## config.mk

```make
export PLATFORM = ihp-sg13g2
export DESIGN_NAME = int_calc_seq
export DESIGN_NICKNAME = d
export VERILOG_FILES = /design/src/rtl/int_calc_pkg.sv /design/src/rtl/int_res_sel.sv /design/src/rtl/int_calc_seq.sv
export SDC_FILE = /design/constraint.sdc
export NUM_CORES = 1
export LEC_CHECK = 0
export BUFFER_PORTS_ARGS = -buffer_cell sg13g2_buf_2
export CAP_MARGIN = 20
export CORE_MARGIN = 18
export CORE_UTILIZATION = 45
export CTS_CLUSTER_DIAMETER = 100
export CTS_CLUSTER_SIZE = 5
export DETAILED_ROUTE_END_ITERATION = 8
export PLACE_DENSITY = 0.77
export SYNTH_ARGS = -nofsm -noshare
export SYNTH_HDL_FRONTEND = slang
export SYNTH_SLANG_ARGS = --single-unit
```

## constraint.sdc

```tcl
create_clock -name clk -period 5.2 [get_ports clk]
set_input_delay 0.26 -clock clk [delete_from_list [all_inputs] [get_ports clk]]
set_output_delay 0.26 -clock clk [all_outputs]
set_load 0.1 [all_outputs]
```

## src/rtl/int_calc_pkg.sv

```systemverilog
// Shared opcodes, sequencer state encoding and default pipeline latencies for int_calc.
package int_calc_pkg;

  localparam logic [2:0] OP_ADD = 3'd0;
  localparam logic [2:0] OP_SUB = 3'd1;
  localparam logic [2:0] OP_MUL = 3'd2;
  localparam logic [2:0] OP_DIV = 3'd3;
  localparam logic [2:0] OP_MOD = 3'd4;

  localparam int MUL_LAT_DEF = 5;
  localparam int DIV_LAT_DEF = 36;

  typedef enum logic [1:0] {
    S_IDLE = 2'd0,
    S_WAIT = 2'd1,
    S_DONE = 2'd2
  } state_t;

endpackage

```

## src/rtl/int_res_sel.sv

```systemverilog
// Combinational result/flag select for one completed int_calc operation.
// Zero latency; no flow control of its own.
module int_res_sel
  import int_calc_pkg::*;
(
  input  logic [2:0]  op_i,
  input  logic        fault_i,
  input  logic [31:0] calc_a_lo_i,
  input  logic [31:0] int_add_i,
  input  logic [31:0] int_sub_i,
  input  logic [63:0] int_mul_i,
  input  logic [31:0] int_div_i,
  input  logic [31:0] int_mod_i,
  input  logic        add_co_i,
  input  logic        add_cy_i,
  input  logic        sub_co_i,
  input  logic        sub_cy_i,
  output logic [63:0] result_o,
  output logic        co_o,
  output logic        cy_o,
  output logic        err_o
);

  always_comb begin
    result_o = '0;
    co_o     = 1'b0;
    cy_o     = 1'b0;
    err_o    = 1'b0;
    case (op_i)
      OP_ADD: begin
        result_o = {32'b0, int_add_i};
        co_o     = add_co_i;
        cy_o     = add_cy_i;
      end
      OP_SUB: begin
        result_o = {32'b0, int_sub_i};
        co_o     = sub_co_i;
        cy_o     = sub_cy_i;
      end
      OP_MUL: result_o = int_mul_i;
      OP_DIV: begin
        // Saturated quotient when it cannot fit in 32 bits (incl. divide by zero)
        result_o = fault_i ? 64'h0000_0000_FFFF_FFFF : {32'b0, int_div_i};
        err_o    = fault_i;
      end
      OP_MOD: begin
        result_o = fault_i ? {32'b0, calc_a_lo_i} : {32'b0, int_mod_i};
        err_o    = fault_i;
      end
      default: err_o = 1'b1;
    endcase
  end

endmodule

```

## src/rtl/int_calc_seq.sv

```systemverilog
// Issue/collect sequencer for int_calc: one op in flight, result after the unit's LAT edges.
// in_ready only in IDLE; result held with out_valid until out_ready.
module int_calc_seq
  import int_calc_pkg::*;
#(
  parameter int MUL_LAT = MUL_LAT_DEF,
  parameter int DIV_LAT = DIV_LAT_DEF
) (
  input  logic        clk,
  input  logic        rst,
  input  logic        in_valid,
  output logic        in_ready,
  input  logic [2:0]  op,
  input  logic [63:0] a,
  input  logic [31:0] b,
  output logic [63:0] calc_A,
  output logic [31:0] calc_B,
  input  logic [31:0] int_add,
  input  logic [31:0] int_sub,
  input  logic [63:0] int_mul,
  input  logic [31:0] int_div,
  input  logic [31:0] int_mod,
  input  logic        addCo,
  input  logic        addCy,
  input  logic        subCo,
  input  logic        subCy,
  output logic        out_valid,
  input  logic        out_ready,
  output logic [63:0] result,
  output logic        co,
  output logic        cy,
  output logic        err
);

  localparam int LAT_MAX = (MUL_LAT > DIV_LAT) ? MUL_LAT : DIV_LAT;
  localparam int CNT_W   = (LAT_MAX > 1) ? $clog2(LAT_MAX) : 1;
  localparam logic [CNT_W-1:0] MUL_M1 = CNT_W'(MUL_LAT - 1);
  localparam logic [CNT_W-1:0] DIV_M1 = CNT_W'(DIV_LAT - 1);

  state_t             state_q, state_d;
  logic [2:0]         op_q, op_d;
  logic               fault_q, fault_d;
  logic [63:0]        calc_a_q, calc_a_d;
  logic [31:0]        calc_b_q, calc_b_d;
  logic [CNT_W-1:0]   cnt_q, cnt_d;
  logic [63:0]        result_q, result_d;
  logic               co_q, co_d, cy_q, cy_d, err_q, err_d;
  logic               out_valid_q, out_valid_d;

  logic               is_div, fault_now;
  logic [CNT_W-1:0]   lat_m1;
  logic [63:0]        sel_result;
  logic               sel_co, sel_cy, sel_err;

  // Fault is decided from the raw inputs so a faulted divide skips the long wait
  assign is_div    = (op == OP_DIV) || (op == OP_MOD);
  assign fault_now = is_div && (a[63:32] >= b);

  always_comb begin
    lat_m1 = '0;
    if (op == OP_MUL)
      lat_m1 = MUL_M1;
    else if (is_div && !fault_now)
      lat_m1 = DIV_M1;
  end

  int_res_sel u_res_sel (
    .op_i        (op_q),
    .fault_i     (fault_q),
    .calc_a_lo_i (calc_a_q[31:0]),
    .int_add_i   (int_add),
    .int_sub_i   (int_sub),
    .int_mul_i   (int_mul),
    .int_div_i   (int_div),
    .int_mod_i   (int_mod),
    .add_co_i    (addCo),
    .add_cy_i    (addCy),
    .sub_co_i    (subCo),
    .sub_cy_i    (subCy),
    .result_o    (sel_result),
    .co_o        (sel_co),
    .cy_o        (sel_cy),
    .err_o       (sel_err)
  );

  always_comb begin
    state_d     = state_q;
    op_d        = op_q;
    fault_d     = fault_q;
    calc_a_d    = calc_a_q;
    calc_b_d    = calc_b_q;
    cnt_d       = cnt_q;
    result_d    = result_q;
    co_d        = co_q;
    cy_d        = cy_q;
    err_d       = err_q;
    out_valid_d = out_valid_q;
    case (state_q)
      S_IDLE: begin
        if (in_valid) begin
          op_d     = op;
          fault_d  = fault_now;
          calc_a_d = a;
          calc_b_d = b;
          cnt_d    = lat_m1;
          state_d  = S_WAIT;
        end
      end
      S_WAIT: begin
        if (cnt_q != '0) begin
          cnt_d = cnt_q - CNT_W'(1);
        end else begin
          result_d    = sel_result;
          co_d        = sel_co;
          cy_d        = sel_cy;
          err_d       = sel_err;
          out_valid_d = 1'b1;
          state_d     = S_DONE;
        end
      end
      S_DONE: begin
        if (out_ready) begin
          out_valid_d = 1'b0;
          state_d     = S_IDLE;
        end
      end
      default: state_d = S_IDLE;
    endcase
  end

  always_ff @(posedge clk or posedge rst) begin
    if (rst) begin
      state_q     <= S_IDLE;
      op_q        <= OP_ADD;
      fault_q     <= 1'b0;
      calc_a_q    <= '0;
      calc_b_q    <= '0;
      cnt_q       <= '0;
      result_q    <= '0;
      co_q        <= 1'b0;
      cy_q        <= 1'b0;
      err_q       <= 1'b0;
      out_valid_q <= 1'b0;
    end else begin
      state_q     <= state_d;
      op_q        <= op_d;
      fault_q     <= fault_d;
      calc_a_q    <= calc_a_d;
      calc_b_q    <= calc_b_d;
      cnt_q       <= cnt_d;
      result_q    <= result_d;
      co_q        <= co_d;
      cy_q        <= cy_d;
      err_q       <= err_d;
      out_valid_q <= out_valid_d;
    end
  end

  assign in_ready  = (state_q == S_IDLE);
  assign calc_A    = calc_a_q;
  assign calc_B    = calc_b_q;
  assign out_valid = out_valid_q;
  assign result    = result_q;
  assign co        = co_q;
  assign cy        = cy_q;
  assign err       = err_q;

endmodule

```

; ---- Word level (Yosys, flattened, before mapping)
; Cells that the tools add are included.
[word_totals]
out_inout_bits = 165
reg_bits = 176
word_cells = 61
[op_classes]
reduce_logical = 16
add_sub_neg = 1
order_cmp = 1
n_eq_ne = 13
n_bitwise = 1
muxes = 18
[ops]
columns = cell, n
row1 = 64-bit one-hot mux with 5 select lines, 1
row2 = 32-bit 2-to-1 mux, 2
row3 = 32-bit greater-or-equal comparator, 1
row4 = 6-bit 2-to-1 mux, 4
row5 = 3-bit by 2-bit equality test with 1-bit output (second input constant), 4
row6 = 6-bit one-hot mux with 2 select lines, 1
row7 = 3-bit AND reduction, 3
row8 = 2-bit inequality test (second input constant), 4
row9 = 1-bit one-hot mux with 2 select lines, 4
row10 = 3-bit equality test (second input constant), 2
row11 = 2-bit 2-to-1 mux, 3
row12 = 2-bit one-hot mux with 3 select lines, 1
row13 = 6-bit nonzero test, 1
row14 = 6-bit by 1-bit subtractor with 6-bit output (second input constant), 1
row15 = 2-bit AND reduction, 2
row16 = 2-bit nonzero test, 2
row17 = 3-bit by 1-bit equality test with 1-bit output (second input constant), 1
row18 = 3-bit zero test, 1
row19 = 3-bit OR reduction, 1
row20 = 2-bit by 1-bit equality test with 1-bit output (second input constant), 1
row21 = 2-bit equality test (second input constant), 1
row22 = 1-bit logical AND, 2
row23 = 2-bit zero test, 1
row24 = 1-bit 2-to-1 mux, 2
row25 = other kinds (4), 4

; ---- Logic depth before layout (Yosys ltp)
; Gate-level depths: netlist (run 1).
[logic_depth]
word_depth = 9
depth_mapped = 9
mapped_depth_nobuf = 7

; ---- Hierarchy
; From an unflattened synthesis (run 1), not the netlist that was laid out.
[unflattened]
hier_cells = 826
area_unflattened_um2 = 16946.9
[modules_own_cells]
columns = module, area_each_um2, cells_per_inst, n_inst, seq_area_each_um2
row1 = int_calc_seq, 13582.4, 553, 1, 8622.0
row2 = int_res_sel, 3364.5, 273, 1, 0.0

; ---- Least setup slack after synthesis (run 1)
; Ideal clock, no wire load.
[synth_path]
path_kind = register -> register
start = register state_q[1]
end = register calc_a_q[1] (netlist: calc_A[1])
arrival_time_ns = 1.610
stages_incl_launch_ff = 8
setup_ns = 0.124
t_required_ns = 5.076
path_buffers = 4
slack_ns = 3.466
path_cell_list = dfrbpq_1 > buf_1 > nor2_1 > nand2_1 > buf_2 > buf_2 > buf_1 > mux2_1
[synth_between]
elab_chain_len = 2
[synth_lines]
columns = element, line_no
row1 = from (decl), int_calc_seq.sv:40  ; state_t state_q, state_d;
row2 = from (signal assigned), int_calc_seq.sv:145  ; state_q <= state_d;
row3 = 2-bit zero test, n/a
row4 = via in_ready, int_calc_seq.sv:12  ; output logic in_ready,
row5 = 2-bit AND reduction (no line), n/a
row6 = to (signal assigned), int_calc_seq.sv:148  ; calc_a_q <= calc_a_d;
row7 = to (decl), int_calc_seq.sv:43  ; logic [63:0] calc_a_q, calc_a_d;
; The timed path passes the listed nets, and every way through them passes these cells.
; A chain may end at the register's enable or synchronous reset.

; ---- Worst setup path in the final report (run 1)
[layout_path]
start = register op_q[1]
end = register result_q[0] (netlist: result[0])
[layout_between]
elab_chain_len = 2
elab_cells_between_ends = 6
cone_classes = eq/ne: 4 / mux: 1 / reduce/logical: 1
[layout_lines]
columns = element, line_no
row1 = from (decl), int_calc_seq.sv:41  ; logic [2:0] op_q, op_d;
row2 = from (signal assigned), int_calc_seq.sv:146  ; op_q <= op_d;
row3 = "3-bit equality test, or another cell as far along", int_res_sel.sv:29  ; case (op_i)
row4 = 64-bit one-hot mux with 5 select lines *, int_res_sel.sv:29
row5 = to (signal assigned), int_calc_seq.sv:151  ; result_q <= result_d;
row6 = to (decl), int_calc_seq.sv:46  ; logic [63:0] result_q, result_d;
; Mark *: on every way between the ends. The rest lies on a longest branch, timed or not.

==> impl_metrics.toml, run 1 <==
[outcome]
status = "complete, but fails checks"
violations = "fanout limit"

[power]
p_leak_nw = 964
internal_power_mw = 4.63
swShare_pct = 44.5
power.total_mw = 8.35
switchingPower_mw = 3.72
ir_drop_uv = 10300
pwr-share-seq_pct = 36.1
combPwrFrac_pct = 47.6
pwr_density_cell_nw_per_um2 = 377
p_clk_share_pct = 16.3

[placement]
dp.final_hpwl_um = 39800
place_congestion = 0.629
port-buffer-count = 463

[sta]
drv_slew = 0
finalCritPeriodShare_pct = 39.2
tightest_slew_ns = 0.551
finalSetupViolCount = 0
tns_ns = 0
layout_min_cycle_time_ns = 2.04
fin_worst_skew_ns = 0.00629
slew_headroom_pct = 78.0
holdWs_ns = 0.0583
drv_fanout = 1
grt_setup_unrepaired = "false"
final_hold_viol_count = 0
fmax_ghz = 0.490

[drt]
drc = 0
firstDrtPassIters = 4
num_vias = 8692
ant_nets = 0
metal3_length_um = 22900
routedWlPerCell_um = 32.4
dr.first_iter.drc_count = 541
routed_via_density = 5.97
wl_um = 47100
metal2_length_um = 22700
wl_metal4_um = 1550

[final_layout]
nFillCells = 1787
syn2layout_area_growth_pct = 37.3
nets = 1741
final_util_pct = 63.4
antennaDiodeCount = 0
drive_gt1_share_pct = 35.6

[clock_tree]
cts_resized = 0
cts_tree = "built"
htree_levels = 5
cts_sinks = 176
path_clk_slew_ns = 0.03
cts_setup_buffers = 0
clockRootBuffer = "buf_8"
max-clock-path-buffers = 3
cts_buffers = 49
worstSkewPairLatency_ns = 0.37
cts_hold_buf = 0

[hold_path]
hp-class = "input pin to flip-flop"

[yosys]
postSynthCellCount = 886
seq_area_frac_synth_pct = 53.5
synth-main-ff-cell = "dfrbpq_1"
syn_area_per_cell_um2 = 18.2
ys_types = 30
ys_ff_latch = 176
synth_area_um2 = 16100
yosysWarnings = 1
syn-num-nets = 1185

[worst_setup_path]
critPathArrivalTime_ns = 2.27
path_max_fanout = 8
critical_path_class = "flip-flop to flip-flop"
required_ns = 5.43
start_kind = "flip-flop"
critPathCaptureType = "flip-flop"

[floorplan]
die_height_um = 225
start_util_pct = 46.1
ioPinCount = 464
dieArea_um2 = 50700
core_area_um2 = 34900
die_w_um = 225
row_count = 49
nWellTaps = 0

[global_routing]
overflow = 0
grt_max_degree = 17
grt_pass1_wl_um = 68400
grt.total_usage_pct = 11.9
grt_pass1_vias = 9052
antenna_found_initial = 0

[job]
max_cap_violations = 0
registers in the layout (all words and copies together), names as in the netlist:
signal / flops
cnt_q: 6
state_q: 2
result: 64
cy: 1
op_q: 3
calc_B: 32
co: 1
out_valid: 1
calc_A: 64
err: 1
fault_q: 1
worst max-delay path, cell delays in order, from the launching register on:
cell and delay [ns]:
dfrbpq_1 0.25, inv_1 0.10, nor3_1 0.37, buf_1 0.25, buf_1 0.22, buf_1 0.22, buf_1 0.19, a22oi_1 0.10
nand2_1 0.06, a221oi_1 0.04, o21ai_1 0.11
final timing paths:
| path | cells after the start | to | startpoint | slack [ns] |
|---|---|---|---|---|
| worst max-delay path | 10 | result[0] | op_q[1] | 3.16 |
| worst min-delay path | 3 | result[50] | int_mul[50] | 0.06 |
| worst max register to register | 10 | result[0] | op_q[1] | 3.16 |
| worst min register to register | 2 | result[35] | result[35] | 0.28 |
| max in group asynchronous | 7 | calc_A[11] | rst | 3.78 |
| min in group asynchronous | 2 | result[38] | rst | 0.27 |
per-stage QoR:
step	setup slack [ns]	cells	cell area, µm²
6_report	3.16	1456	22100
4_1_cts	3.17	1456	22100
3_3_place_gp	3.33	1391	20500
2_1_floorplan	1.74	886	16100
3_5_place_dp	3.20	1391	20500
5_1_grt	2.96	1456	22100
power groups by stage:
| stage | logic [mW] | registers (mW) | clock network [mW] |
|---|---|---|---|
| after global routing | 4.15 | 3.07 | 1.44 |
| after detailed placement | 3.97 | 3.03 | 0 |
| final | 3.97 | 3.02 | 1.36 |
| after global placement | 3.93 | 3.02 | 0 |
| after CTS | 3.97 | 3.02 | 1.37 |
| after floorplan | 1.06 | 5.01 | 0 |
synthesized netlist by cell type, drive strengths merged, types with 8 or more instances:
library cell  number  area (µm²)
nand2b            43         401
a21oi             29         263
mux2             105        1910
o21ai             95         862
dfrbpq           176        8620
nor2              23         167
nor3               8        94.3
a22oi             69         749
buf               66         555
a21o              25         318
or2               13         118
a221oi            25         363
nor2b             30         272
inv               16        87.1
nand2            126         914
per-layer routing:
layer	up-vias	global-route usage (%)	part of all wire (%)
Metal1	4421	-	-
Metal5	-	0	0
Metal4	0	0.354	3.3
Metal3	216	20.5	49
Metal2	4055	27.5	48
placed cells by master (no fill, tap or decap), types with 32 or more instances in the layout:
master,n
a22oi_1,69
buf_1,108
buf_8,33
nand2_1,126
nand2b_1,41
dfrbpq_1,176
mux2_1,104
o21ai_1,95
inv_1,32
buf_2,463
layout make-up:
| cell class | count | area, µm² | area share (%) |
|---|---|---|---|
| timing repair buffer | 571 | 4980 | 22.5 |
| inverter | 16 | 87.1 | 0.393 |
| clock inverter | 16 | 87.1 | 0.393 |
| clock buffer | 49 | 1500 | 6.79 |
| sequential | 176 | 8620 | 38.9 |
| multi-input combinational | 628 | 6860 | 31.0 |
kinds of logic after synthesis:
logic type / count (synthesis) / share of synthesized area, %
buffers and inverters: 82 / 3.98
flip-flops: 176 / 53.5
multiplexers: 105 / 11.8
AND/OR/NAND/NOR: 274 / 14.3
AO/OA/AOI/OAI: 243 / 15.8
XOR/XNOR: 6 / 0.540
No activity file was read; power rests on OpenSTA's default activity.
==> run 2: changes to the inputs <==
- CORE_UTILIZATION: 45 -> 44
- PLACE_DENSITY: 0.77 -> 0.79
- clock period: 5.2 -> 1.86 ns (I/O delays scaled with it)
==> run 2 against run 1 <==
Net effect: the run still ends with fanout limit unresolved; sequential power rose to 2.8 times the previous value; global-route usage rose by 2.7 points; combinational power rose to 3.0 times the previous value; die area rose by 1.9%; clock power rose to 2.9 times the previous value; setup slack got worse by 3.0 ns; clock-buffer cell count did not move; clock skew rose by 0.0097 ns; highest routed layer is now Metal5; maximum frequency rose by 19%; routed wire length rose by 28%; register-to-register slack got worse by 3.0 ns.
==> impl_metrics.toml, run 2 (synthesis gave the netlist of run 1 again) <==
[outcome]
status = "complete, but fails checks"
violations = "fanout limit"

[placement]
place_congestion = 0.606
dp.final_hpwl_um = 41700
port-buffer-count = 463

[worst_setup_path]
required_ns = 2.09
r2r_cells = 7
critical_path_class = "flip-flop to flip-flop"
path_max_fanout = 8
rr_startpoint = "op_q[1]"
rrSetupSlack_ns = 0.15
critPathArrivalTime_ns = 1.94
critPathCaptureType = "flip-flop"
start_kind = "flip-flop"
startpoint = "op_q[1]"
reg2reg_to = "result[19]"

[clock_tree]
path_clk_slew_ns = 0.03
worstSkewPairLatency_ns = 0.38
clockRootBuffer = "buf_8"
cts_resized = 0
cts_sinks = 176
cts_buffers = 49
cts_tree = "built"
cts_hold_buf = 157
max-clock-path-buffers = 3
cts_setup_buffers = 0
htree_levels = 5

[sta]
layout_min_cycle_time_ns = 1.71
fmax_ghz = 0.584
final_hold_viol_count = 0
holdWs_ns = 0.0308
drv_fanout = 1
tns_ns = 0
finalSetupViolCount = 0
fin_worst_skew_ns = 0.0160
finalCritPeriodShare_pct = 92.0
slew_headroom_pct = 79.3
grt_setup_unrepaired = "false"
drv_slew = 0
tightest_slew_ns = 0.520

[global_routing]
grt_pass1_vias = 10500
overflow = 0
gr-usage-metal4_pct = 1.67
grt.total_usage_pct = 14.6
top_usage_layer = "Metal2"
grt_pass1_wl_um = 84500
grt_util_metal3_pct = 21.7
grt_max_degree = 17
grt_use_metal2_pct = 36.8
antenna_found_initial = 0

[final_layout]
antennaDiodeCount = 0
syn2layout_area_growth_pct = 56.5
final_common_cell = "buf_2"
final_cell_mix = "buf_2, dfrbpq_1, dlygate4sd3_1"
nets = 1940
drive_gt1_share_pct = 32.2

[drt]
routedWlPerCell_um = 36.5
drc = 0
ant_nets = 0
dr.first_iter.drc_count = 1028
num_vias = 10700
firstDrtPassIters = 5
wl_um = 60400
routed_via_density = 6.47

[floorplan]
die_w_um = 227
ioPinCount = 464
row_count = 50
core_area_um2 = 36100
dieArea_um2 = 51700
nWellTaps = 0
die_height_um = 227
start_util_pct = 44.6

[power]
pwr_density_cell_nw_per_um2 = 959
p_leak_nw = 948
ir_drop_uv = 19300

[hold_path]
holdCritStartpoint = "int_sub[2]"
holdPathEnd = "result[2]"
hp-class = "input pin to flip-flop"
holdPathStages = 4

[job]
max_cap_violations = 0
==> run 2: cell types whose count changed in the layout (fill, tap and decap cells not counted), sizes merged <==
| cell | change |
|---|---|
| dlygate4sd3 | +175 |
| buf | +24 |
==> run 2: worst max-delay path by stage <==
stage | endpoint | slack [ns] | cells after the start
2_1_floorplan | calc_A[0] | 0.04 | 1
3_3_place_gp | result[0] | 0.34 | 8
3_5_place_dp | result[6] | 0.29 | 8
4_1_cts | result[6] | 0.23 | 7
5_1_grt | result[21] | 0.06 | 7
6_report | result[19] | 0.15 | 7
==> run 2: per-layer routing <==
layer / wire length, µm / up-vias
Metal1: - / 4825
Metal2: 29300 / 5118
Metal3: 25300 / 745
Metal4: 5690 / 16
Metal5: 100 / -
==> run 2: power breakdown <==
| part | internal, mW | total [mW] | switching (mW) |
|---|---|---|---|
| clock network | 2.58 | 3.90 | 1.32 |
| registers | 7.65 | 8.54 | 0.894 |
| logic | 3.04 | 11.8 | 8.71 |
| total | 13.3 | 24.2 | 10.9 |
==> run 2: cell type report <==
cell class              count  area [µm²]
clock buffers              49        1500
inverters                  16        88.9
multi-input cells         628        6860
clock inverters            16        87.1
repair buffers            770        8070
flip-flops and latches    176        8620
fillers                  1488       10900
==> run 2: worst max-delay path, cell delays in order (launching register included) <==
cell and delay, ns:
dfrbpq_1 0.25, inv_1 0.16, nor3_1 0.45, buf_1 0.27, a22oi_1 0.13, nand2_1 0.09, a221oi_1 0.07, o21ai_1 0.16
==> run 2: metrics by stage <==
step | setup WS (ns) | power (mW) | cell area (µm²) | cells | utilization [%]
after global routing | 0.0582 | 24.9 | 25200 | 1655 | 69.9
final | 0.148 | 24.2 | 25200 | 1655 | 69.9
after CTS | 0.229 | 23.8 | 24900 | 1637 | 69.1
after floorplan | 0.0379 | 16.9 | 16100 | 886 | -
after detailed placement | 0.292 | 19.7 | 20800 | 1415 | 57.6
after global placement | 0.336 | 19.5 | 20800 | 1414 | 57.5
==> run 3: changes to the inputs <==
- CORE_UTILIZATION: 44 -> 45
- CTS_BUF_LIST: unset -> sg13g2_buf_8
- PLACE_DENSITY: 0.79 -> 0.8
==> run 3 against run 2 <==
Net effect: the flow still finishes with violations (fanout limit); highest routed layer is now Metal4; setup slack gained 0.18 ns; worst hold slack worse by 0.0094 ns; first-iteration DRC count fell by 35%; die area decreased by 1.9%; via count down 8.7%; critical path type unchanged.
==> impl_metrics.toml, run 3 (synthesis gave the netlist of run 1 again) <==
[sta]
fin_worst_skew_ns = 0.00515
finalSetupViolCount = 0
fmax_ghz = 0.654
holdWs_ns = 0.0214
finalCritPeriodShare_pct = 82.2
tightest_slew_ns = 0.461
slew_headroom_pct = 81.6
tns_ns = 0
drv_fanout = 1
final_hold_viol_count = 0
drv_slew = 0
grt_setup_unrepaired = "false"
layout_min_cycle_time_ns = 1.53
fin_ws_ns = 0.332

[worst_setup_path]
start_kind = "flip-flop"
reg2reg_to = "result[0]"
rr_startpoint = "op_q[0]"
r2r_cells = 7
path_max_fanout = 8
cp-endpoint = "result[0]"
critical_path_class = "flip-flop to flip-flop"
startpoint = "op_q[0]"
required_ns = 2.02
critPathCaptureType = "flip-flop"
rrSetupSlack_ns = 0.33
critPathArrivalTime_ns = 1.69

[placement]
place_congestion = 0.629
dp_cells = 1423
port-buffer-count = 463
dp.final_hpwl_um = 40100
post-place-ws_ns = 0.360

[outcome]
status = "complete, but fails checks"
violations = "fanout limit"

[global_routing]
grt_max_degree = 17
overflow = 0
grt_pass1_vias = 9904
grt_pass1_wl_um = 77700
antenna_found_initial = 0
grt.total_usage_pct = 13.5

[drt]
drc = 0
routed_via_density = 6.06
metal3_length_um = 23500
firstDrtPassIters = 4
wl_um = 53600
dr.first_iter.drc_count = 667
top_layer_used = "Metal4"
routedWlPerCell_um = 33.2
wl_metal4_um = 2790
ant_nets = 0
num_vias = 9771
metal2_length_um = 27300

[clock_tree]
max-clock-path-buffers = 3
cts_sinks = 176
path_clk_slew_ns = 0.03
htree_levels = 5
cts_hold_buf = 125
cts_tree = "built"
worstSkewPairLatency_ns = 0.30
cts_buffers = 49
cts_setup_buffers = 0
clockRootBuffer = "buf_8"
cts_resized = 0

[final_layout]
finalNonFillerCells = 1613
final_cell_mix = "buf_2, dfrbpq_1, nand2_1"
final_common_cell = "buf_2"
drive_gt1_share_pct = 33.4
antennaDiodeCount = 0
syn2layout_area_growth_pct = 49.7
nets = 1898

[hold_path]
hp-class = "input pin to flip-flop"

[floorplan]
die_w_um = 225
dieArea_um2 = 50700
ioPinCount = 464
nWellTaps = 0
row_count = 49
die_height_um = 225
start_util_pct = 46.1
core_area_um2 = 34900

[power]
ir_drop_uv = 27400
internal_power_mw = 12.6
pwr_density_cell_nw_per_um2 = 959
pwr-share-seq_pct = 36.6
switchingPower_mw = 10.6
p_leak_nw = 905
p_clk_share_pct = 13.4
swShare_pct = 45.7
combPwrFrac_pct = 50.0

[job]
max_cap_violations = 0
==> run 3: cell count changes in the layout (fill, tap and decap cells not counted) <==
cell           previous run  this run
dlygate4sd3_1           175       125
buf_2                   473       479
buf_8                    34        50
buf_16                   16         0
buf_1                   118       120
==> run 3: final cells by class <==
type | count | area [µm²]
Clock buffer | 49 | 1160
Fill cell | 1518 | 10800
Clock inverter | 16 | 87.1
Multi-Input combinational cell | 628 | 6860
Timing Repair Buffer | 728 | 7320
Inverter | 16 | 88.9
Sequential cell | 176 | 8620
==> run 3: worst min-delay path by stage <==
stage	startpoint	to	slack [ns]	cells after the start
2_1_floorplan	out_ready	state_q[1]	0.17	1
3_3_place_gp	out_ready	state_q[1]	0.27	2
3_5_place_dp	out_ready	state_q[1]	0.26	2
4_1_cts	b[22]	calc_B[22]	0.001	3
5_1_grt	a[36]	calc_A[36]	0.006	2
6_report	a[36]	calc_A[36]	0.02	2
==> run 3: power by group through the flow <==
stage	logic (mW)	clock network, mW	registers [mW]
finish	11.6	3.10	8.48
global route	12.0	3.29	8.61
CTS	11.4	3.11	8.44
detailed placement	11.3	0	8.46
global placement	11.1	0	8.44
floorplan	2.97	0	14.0
==> run 3: per-layer routing <==
| metal | global-route usage, % | vias to the layer above |
|---|---|---|
| Metal1 | - | 4752 |
| Metal2 | 33.6 | 4643 |
| Metal3 | 20.9 | 376 |
| Metal4 | 1.01 | 0 |
| Metal5 | 0 | - |
==> run 3: stage by stage <==
stage                     instance area [µm²]  total power, mW  utilization [%]
after floorplan                         16100             16.9                -
after global placement                  20800             19.6             59.7
after detailed placement                20900             19.7             59.7
after CTS                               24100             23.0             69.1
after global routing                    24100             23.9             69.1
final                                   24100             23.1             69.1
==> run 3: worst max-delay path, stage by stage (launching register included) <==
cell and delay, ns:
dfrbpq_1 0.21, buf_1 0.18, nor3_2 0.42, buf_1 0.28, a22oi_1 0.10, nand2_1 0.05, a221oi_1 0.04, o21ai_1 0.12
